--- src/rtl/butterfly_unit_cplx_pipe_if.sv ---
// Bundles the operand, twiddle, control and result signals of the complex butterfly.
// The master side drives samples and controls, the slave (datapath) returns results.
interface butterfly_unit_cplx_pipe_if #(
    parameter int DATA_W = 16,
    parameter int COEF_W = 16,
    parameter int CNT_W  = 16
);
    logic                     en;
    logic                     valid_in;
    logic                     scale;
    logic                     clr_stat;
    logic signed [DATA_W-1:0] a_real;
    logic signed [DATA_W-1:0] a_imag;
    logic signed [DATA_W-1:0] b_real;
    logic signed [DATA_W-1:0] b_imag;
    logic signed [COEF_W-1:0] W_real;
    logic signed [COEF_W-1:0] W_imag;
    logic                     valid_out;
    logic signed [DATA_W-1:0] y0_real;
    logic signed [DATA_W-1:0] y0_imag;
    logic signed [DATA_W-1:0] y1_real;
    logic signed [DATA_W-1:0] y1_imag;
    logic                     sat_out;
    logic [CNT_W-1:0]         sat_count;

    modport master (
        output en, valid_in, scale, clr_stat,
        output a_real, a_imag, b_real, b_imag, W_real, W_imag,
        input  valid_out, y0_real, y0_imag, y1_real, y1_imag, sat_out, sat_count
    );

    modport slave (
        input  en, valid_in, scale, clr_stat,
        input  a_real, a_imag, b_real, b_imag, W_real, W_imag,
        output valid_out, y0_real, y0_imag, y1_real, y1_imag, sat_out, sat_count
    );
endinterface

--- src/rtl/butterfly_unit_cplx_pipe.sv ---
// Radix-2 DIT complex butterfly y0 = a + b*W, y1 = a - b*W over three stall-able stages,
// with half-up rounding of b*W, optional 1/2 scaling, output saturation and a sticky clip counter.
module butterfly_unit_cplx_pipe #(
    parameter int DATA_W    = 16,
    parameter int COEF_W    = 16,
    parameter int COEF_FRAC = 15,
    parameter int CNT_W     = 16
) (
    input  logic                      clk,
    input  logic                      reset_n,
    butterfly_unit_cplx_pipe_if.slave bus
);
    localparam int P_W   = DATA_W + COEF_W + 1;
    // One guard bit above the product width keeps a +/- bw exact for any COEF_FRAC.
    localparam int SUM_W = P_W + 1;

    localparam logic signed [P_W-1:0]   RND      = {{(P_W-1){1'b0}}, 1'b1} << (COEF_FRAC - 1);
    localparam logic signed [SUM_W-1:0] ONE      = {{(SUM_W-1){1'b0}}, 1'b1};
    localparam logic signed [SUM_W-1:0] SAT_MAX  = {{(SUM_W-DATA_W+1){1'b0}}, {(DATA_W-1){1'b1}}};
    localparam logic signed [SUM_W-1:0] SAT_MIN  = {{(SUM_W-DATA_W+1){1'b1}}, {(DATA_W-1){1'b0}}};
    localparam logic [CNT_W-1:0]        CNT_MAX  = {CNT_W{1'b1}};
    localparam logic [CNT_W-1:0]        CNT_ONE  = {{(CNT_W-1){1'b0}}, 1'b1};

    function automatic logic signed [SUM_W-1:0] scale_fn(
        input logic signed [SUM_W-1:0] v,
        input logic                    sc
    );
        logic signed [SUM_W-1:0] t;
        t = v + ONE;
        if (sc) begin
            return t >>> 1'b1;
        end else begin
            return v;
        end
    endfunction

    // Returns {clip_flag, clipped_value}.
    function automatic logic [DATA_W:0] sat_fn(input logic signed [SUM_W-1:0] v);
        logic [DATA_W:0] res;
        if (v > SAT_MAX) begin
            res = {1'b1, SAT_MAX[DATA_W-1:0]};
        end else if (v < SAT_MIN) begin
            res = {1'b1, SAT_MIN[DATA_W-1:0]};
        end else begin
            res = {1'b0, v[DATA_W-1:0]};
        end
        return res;
    endfunction

    logic                     r1_valid, r1_scale;
    logic signed [DATA_W-1:0] r1_a_re, r1_a_im, r1_b_re, r1_b_im;
    logic signed [COEF_W-1:0] r1_w_re, r1_w_im;

    logic                     r2_valid, r2_scale;
    logic signed [DATA_W-1:0] r2_a_re, r2_a_im;
    logic signed [P_W-1:0]    r2_p_re, r2_p_im;

    logic                     r_valid_out, r_sat_out;
    logic signed [DATA_W-1:0] r_y0_re, r_y0_im, r_y1_re, r_y1_im;
    logic [CNT_W-1:0]         r_sat_count;

    logic signed [P_W-1:0]    w_p_re, w_p_im;
    logic signed [P_W-1:0]    w_bw_re, w_bw_im;
    logic [DATA_W:0]          w_y0_re, w_y0_im, w_y1_re, w_y1_im;
    logic                     w_clip;

    // Stage 1: capture operands, twiddle and sample attributes.
    always_ff @(posedge clk) begin
        if (!reset_n) begin
            r1_valid <= 1'b0;
            r1_scale <= 1'b0;
            r1_a_re  <= '0;
            r1_a_im  <= '0;
            r1_b_re  <= '0;
            r1_b_im  <= '0;
            r1_w_re  <= '0;
            r1_w_im  <= '0;
        end else if (bus.en) begin
            r1_valid <= bus.valid_in;
            r1_scale <= bus.scale;
            r1_a_re  <= bus.a_real;
            r1_a_im  <= bus.a_imag;
            r1_b_re  <= bus.b_real;
            r1_b_im  <= bus.b_imag;
            r1_w_re  <= bus.W_real;
            r1_w_im  <= bus.W_imag;
        end
    end

    // Full-precision complex product b*W; operands are widened first so nothing is lost.
    always_comb begin
        w_p_re = P_W'(r1_b_re) * P_W'(r1_w_re) - P_W'(r1_b_im) * P_W'(r1_w_im);
        w_p_im = P_W'(r1_b_re) * P_W'(r1_w_im) + P_W'(r1_b_im) * P_W'(r1_w_re);
    end

    // Stage 2: hold the exact product alongside the delayed a operand.
    always_ff @(posedge clk) begin
        if (!reset_n) begin
            r2_valid <= 1'b0;
            r2_scale <= 1'b0;
            r2_a_re  <= '0;
            r2_a_im  <= '0;
            r2_p_re  <= '0;
            r2_p_im  <= '0;
        end else if (bus.en) begin
            r2_valid <= r1_valid;
            r2_scale <= r1_scale;
            r2_a_re  <= r1_a_re;
            r2_a_im  <= r1_a_im;
            r2_p_re  <= w_p_re;
            r2_p_im  <= w_p_im;
        end
    end

    // Round b*W half-up, form a +/- bw, optionally halve, then clip to the output range.
    always_comb begin
        w_bw_re = (r2_p_re + RND) >>> COEF_FRAC;
        w_bw_im = (r2_p_im + RND) >>> COEF_FRAC;
        w_y0_re = sat_fn(scale_fn(SUM_W'(r2_a_re) + SUM_W'(w_bw_re), r2_scale));
        w_y0_im = sat_fn(scale_fn(SUM_W'(r2_a_im) + SUM_W'(w_bw_im), r2_scale));
        w_y1_re = sat_fn(scale_fn(SUM_W'(r2_a_re) - SUM_W'(w_bw_re), r2_scale));
        w_y1_im = sat_fn(scale_fn(SUM_W'(r2_a_im) - SUM_W'(w_bw_im), r2_scale));
        w_clip  = w_y0_re[DATA_W] | w_y0_im[DATA_W] | w_y1_re[DATA_W] | w_y1_im[DATA_W];
    end

    // Stage 3: registered results; everything holds while stalled.
    always_ff @(posedge clk) begin
        if (!reset_n) begin
            r_valid_out <= 1'b0;
            r_sat_out   <= 1'b0;
            r_y0_re     <= '0;
            r_y0_im     <= '0;
            r_y1_re     <= '0;
            r_y1_im     <= '0;
        end else if (bus.en) begin
            r_valid_out <= r2_valid;
            r_sat_out   <= w_clip;
            r_y0_re     <= w_y0_re[DATA_W-1:0];
            r_y0_im     <= w_y0_im[DATA_W-1:0];
            r_y1_re     <= w_y1_re[DATA_W-1:0];
            r_y1_im     <= w_y1_im[DATA_W-1:0];
        end
    end

    // Sticky clip counter: clear has priority and ignores the stall.
    always_ff @(posedge clk) begin
        if (!reset_n) begin
            r_sat_count <= '0;
        end else if (bus.clr_stat) begin
            r_sat_count <= '0;
        end else if (bus.en && r2_valid && w_clip && (r_sat_count != CNT_MAX)) begin
            r_sat_count <= r_sat_count + CNT_ONE;
        end
    end

    assign bus.valid_out = r_valid_out;
    assign bus.sat_out   = r_sat_out;
    assign bus.y0_real   = r_y0_re;
    assign bus.y0_imag   = r_y0_im;
    assign bus.y1_real   = r_y1_re;
    assign bus.y1_imag   = r_y1_im;
    assign bus.sat_count = r_sat_count;
endmodule
--- src/flat_wrapper.sv ---
// flat-port wrapper written by rule: the top's interface ports become plain ports
module butterfly_unit_cplx_pipe_flat 
#(
    parameter int DATA_W    = 16,
    parameter int COEF_W    = 16,
    parameter int COEF_FRAC = 15,
    parameter int CNT_W     = 16
)
  (clk, reset_n, bus_en, bus_valid_in, bus_scale, bus_clr_stat, bus_a_real, bus_a_imag, bus_b_real, bus_b_imag, bus_W_real, bus_W_imag, bus_valid_out, bus_y0_real, bus_y0_imag, bus_y1_real, bus_y1_imag, bus_sat_out, bus_sat_count);
  butterfly_unit_cplx_pipe_if #(.DATA_W(DATA_W), .COEF_W(COEF_W), .CNT_W(CNT_W)) bus_i ();
  input  logic clk;
  input  logic reset_n;
  input wire logic [$bits(bus_i.en)-1:0] bus_en;
  input wire logic [$bits(bus_i.valid_in)-1:0] bus_valid_in;
  input wire logic [$bits(bus_i.scale)-1:0] bus_scale;
  input wire logic [$bits(bus_i.clr_stat)-1:0] bus_clr_stat;
  input wire logic [$bits(bus_i.a_real)-1:0] bus_a_real;
  input wire logic [$bits(bus_i.a_imag)-1:0] bus_a_imag;
  input wire logic [$bits(bus_i.b_real)-1:0] bus_b_real;
  input wire logic [$bits(bus_i.b_imag)-1:0] bus_b_imag;
  input wire logic [$bits(bus_i.W_real)-1:0] bus_W_real;
  input wire logic [$bits(bus_i.W_imag)-1:0] bus_W_imag;
  output wire logic [$bits(bus_i.valid_out)-1:0] bus_valid_out;
  output wire logic [$bits(bus_i.y0_real)-1:0] bus_y0_real;
  output wire logic [$bits(bus_i.y0_imag)-1:0] bus_y0_imag;
  output wire logic [$bits(bus_i.y1_real)-1:0] bus_y1_real;
  output wire logic [$bits(bus_i.y1_imag)-1:0] bus_y1_imag;
  output wire logic [$bits(bus_i.sat_out)-1:0] bus_sat_out;
  output wire logic [$bits(bus_i.sat_count)-1:0] bus_sat_count;
  assign bus_i.en = bus_en;
  assign bus_i.valid_in = bus_valid_in;
  assign bus_i.scale = bus_scale;
  assign bus_i.clr_stat = bus_clr_stat;
  assign bus_i.a_real = bus_a_real;
  assign bus_i.a_imag = bus_a_imag;
  assign bus_i.b_real = bus_b_real;
  assign bus_i.b_imag = bus_b_imag;
  assign bus_i.W_real = bus_W_real;
  assign bus_i.W_imag = bus_W_imag;
  assign bus_valid_out = bus_i.valid_out;
  assign bus_y0_real = bus_i.y0_real;
  assign bus_y0_imag = bus_i.y0_imag;
  assign bus_y1_real = bus_i.y1_real;
  assign bus_y1_imag = bus_i.y1_imag;
  assign bus_sat_out = bus_i.sat_out;
  assign bus_sat_count = bus_i.sat_count;
  butterfly_unit_cplx_pipe #(.DATA_W(DATA_W), .COEF_W(COEF_W), .COEF_FRAC(COEF_FRAC), .CNT_W(CNT_W)) u_core (.clk(clk), .reset_n(reset_n), .bus(bus_i));
endmodule
--- config.mk ---
export PLATFORM = asap7
export DESIGN_NAME = butterfly_unit_cplx_pipe_flat
export DESIGN_NICKNAME = d
export VERILOG_FILES = /design/src/rtl/butterfly_unit_cplx_pipe_if.sv /design/src/rtl/butterfly_unit_cplx_pipe.sv /design/src/flat_wrapper.sv
export SDC_FILE = /design/constraint.sdc
export NUM_CORES = 2
export LEC_CHECK = 0
export ABC_AREA = 1
export BUFFER_PORTS_ARGS = -buffer_cell BUFx3_ASAP7_75t_R
export CORE_ASPECT_RATIO = 1.4
export CORE_MARGIN = 1
export CORE_UTILIZATION = 55
export CORNER = BC
export CTS_CLUSTER_DIAMETER = 5
export DETAILED_ROUTE_END_ITERATION = 8
export PLACE_DENSITY = 0.72
export SYNTH_ARGS = -nofsm -noshare
export SYNTH_HDL_FRONTEND = slang
export SYNTH_SLANG_ARGS = --single-unit
--- constraint.sdc ---
# times in ps, capacitances in fF
create_clock -name clk -period 940 [get_ports clk]
set_input_delay 188 -clock clk [delete_from_list [all_inputs] [get_ports clk]]
set_output_delay 188 -clock clk [all_outputs]
set_load 10 [all_outputs]
==> results.ini <==
[clock_tree]
path_clk_slew_ps = 10
root_buffer = BUFx16f
cts_sinks = 252
postCtsSetupBuffers = 0
cts_resized = 0
hold_buffers = 0
cts_tree = built
htree_num_levels = 2
clk_latency_ps = 74
cts_inserted_buffers = 46
cts_buffer_depth = 3

[setup_path]
cp.arrival_ps = 912
critPathSlowestCell = AOI21x1
path_class = reg -> reg
reg2reg_depth = 41
start_kind = flop
crit_path_max_fanout = 16
crit_top_cell = INVx1
ff2ff_setup_slack_ps = 80
worstReg2RegStart = u_core.r2_p_im[14]$_SDFFE_PN0P_
cp_data_required_time_ps = 992
critPathMaxStageDelay_ps = 61
end_kind = flop
r2r_end = u_core.bus.sat_count[13]$_SDFFE_PP0P_

[synth]
synth_fp_nets = 9469
synthXorXnorAreaFrac_pct = 12.7
synth_seq_area_share_pct = 8.22
yosys.area.top_type = FAx1
synthAdderAreaFrac_pct = 22.5
synth_cell_types = 39
yosys_most_used_dff = DFFHQNx1
avgSynthCellArea_um2 = 0.106
ys_seq_elements = 252
synth.area.top_cells = FAx1 (22%), NOR2x1 (14%), XOR2x2 (11%)
postSynth.asyncResetShare_pct = 0
yosysWarnings = 1
synthCells = 8415
synth_comb_area_leader = simple AND/OR/NAND/NOR gates
synth_top_area_share_pct = 21.7
synth_area_um2 = 894
synth_simple_gate_area_share_pct = 25.8
synth-compound-area-share_pct = 17.3

[sta]
relSlewSlack_pct = 9.80
finalSetupViolCount = 0
finalHoldViolCount = 0
rsz0062_at_grt = false
min_period_ps = 860
drv_slew = 0
worst_clock_skew_ps = 11.3
period_share_pct = 91.5
final.setup.tns_ps = 0
fin_ws_ps = 80.0
max_freq_mhz = 1160
worst_slew_pin_slew_ps = 289

[placement]
io_buffers = 183
gp_congestion = 0.631
place_ws_ps = 89.9
dp_hpwl_um = 17900

[die]
dieArea_mm2 = 0.00179
rows = 176
boundaryPins = 184
core_mm2 = 0.00162
initial_utilization_pct = 55.3
die_w_um = 36.1
die_h_um = 49.7

[worst_hold_path]
hold_start = u_core.bus.y0_real[5]$_SDFFE_PN0P_
hold_class = reg -> reg
holdPathStages = 1
hold_end = u_core.bus.y0_real[5]$_SDFFE_PN0P_

[pwr]
p_leak_nw = 656
power.switching_mw = 4.57
ir_worst_vdd_uv = 4840
seqPwrFrac_pct = 7.0
p_per_area_mw_per_mm2 = 9390
p_int_mw = 4.25
switching_share_pct = 51.8
pwr-share-clk_pct = 12.0
comb_power_share_pct = 81.0

[routing]
wl_per_cell_um = 2.33
drc = 0
initialDrtViolationCount = 1197
vias = 62400
drtAntennaViolNets = 0
drt_pass1_iterations = 4
finalWirelength_um = 20800
vias_per_cell = 7.01

[run_status]
status = complete, no violations

[final_layout]
antennaDiodeCount = 0
fill_cells = 8680
multiInputGateArea_um2 = 700
layout_common_cells = INVx1 (2175), NOR2x1 (1464), FAx1 (952), XOR2x2 (619), NAND2x1 (484)
final_layout_size_suffix_gt1_share_pct = 23.3
layout_commonest_cell = INVx1
area_growth_syn_to_layout_pct = 5.01
seqCellArea_um2 = 73.5
fin_nets = 9481

[grt]
grt_pass1_vias = 62000
grt_pass1_wl_um = 32600
gr-total-overflow = 0
gr-usage-all-layers_pct = 14.2
grt_max_degree = 121

[flow_run]
cap_violations = 0

-- critical path: cells and delay by family (launching register included) --
family          cells  cell delay, ps
simple gates       11             209
buf+inv            11             139
fa+ha+maj          11             246
compound gates      8             183
flops               1              48
-- routing by layer --
layer	vias up	track usage, %	wire length, um
M3	3743	33.4	11700
M5	10	3.33	805
M6	0	0	9
M7	-	0	0
M1	22700	-	-
M2	35600	28.1	5910
M4	364	3.33	2390
-- stage by stage --
stage / cells / instance area, um2 / power (mW) / hold slack [ps] / utilization (%)
after detailed placement: 8820 / 910 / 7.78 / 41.0 / 56.3
after global placement: 8820 / 910 / 7.70 / 41.2 / 56.3
after floorplan: 8415 / 894 / 7.06 / 39.6 / -
after CTS: 8904 / 939 / 8.84 / 41.9 / 58.1
after global routing: 8904 / 939 / 9.17 / 42.3 / 58.1
final: 8904 / 939 / 8.82 / 41.8 / 58.1
-- cell families (layout without fill, tap and decap cells) --
kind of cell             after synthesis  after routing
AO/OA/AOI/OAI                       1392           1392
XOR/XNOR                             710            710
adder cells (fa/ha/maj)             1001           1001
buffers and inverters               2523           2571
flip-flops                           252            252
AND/OR/NAND/NOR                     2537           2537
-- synthesized netlist by cell type, drive strengths merged, types with 91 or more instances --
cell / count
OA21: 361
NAND2: 498
AOI21: 340
FA: 952
INV: 2189
BUF: 334
XNOR2: 91
OAI21: 302
XOR2: 619
DFFHQN: 252
AO21: 268
NOR2: 1471
AND2: 373
-- worst max path at each step --
stage                                                  to  cells after the start  slack (ps)                             from
detailed placement   u_core.bus.sat_count[8]$_SDFFE_PP0P_                     41          90  u_core.r2_p_im[14]$_SDFFE_PN0P_
global placement    u_core.bus.sat_count[12]$_SDFFE_PP0P_                     42          98  u_core.r2_p_im[14]$_SDFFE_PN0P_
finish              u_core.bus.sat_count[13]$_SDFFE_PP0P_                     41          80  u_core.r2_p_im[14]$_SDFFE_PN0P_
CTS                 u_core.bus.sat_count[13]$_SDFFE_PP0P_                     41          81  u_core.r2_p_im[14]$_SDFFE_PN0P_
floorplan           u_core.bus.sat_count[10]$_SDFFE_PP0P_                     43         170  u_core.r2_p_im[14]$_SDFFE_PN0P_
global route        u_core.bus.sat_count[13]$_SDFFE_PP0P_                     42          49  u_core.r2_p_im[14]$_SDFFE_PN0P_
-- layout make-up --
cell class	count	share of cell area [%]
clock inverters	24	0.632
repair buffers	298	2.92
clock buffers	60	2.45
flip-flops and latches	252	7.83
inverters	2189	10.2
well taps	441	1.37
multi-input cells	5640	74.6
-- power by group through the flow --
stage,combinational [mW],clock [mW],sequential (mW)
global placement,7.07,0,0.624
detailed placement,7.15,0,0.624
global route,7.46,1.08,0.619
finish,7.15,1.06,0.615
floorplan,6.47,0,0.587
CTS,7.16,1.07,0.614
-- registers in the layout, summed over array words and instances, names as in the netlist --
name	cells
u_core.bus.sat_count	16
u_core.bus.sat_out	1
u_core.bus.valid_out	1
u_core.bus.y0_imag	16
u_core.bus.y0_real	16
u_core.bus.y1_imag	16
u_core.bus.y1_real	16
u_core.r1_a_im	16
u_core.r1_a_re	16
u_core.r1_b_im	16
u_core.r1_b_re	16
u_core.r1_scale	1
u_core.r1_valid	1
u_core.r1_w_im	16
u_core.r1_w_re	16
u_core.r2_a_im	16
u_core.r2_a_re	16
u_core.r2_p_im	19
u_core.r2_p_re	19
u_core.r2_scale	1
u_core.r2_valid	1
Note: power is estimated with default switching activity, not from simulation.
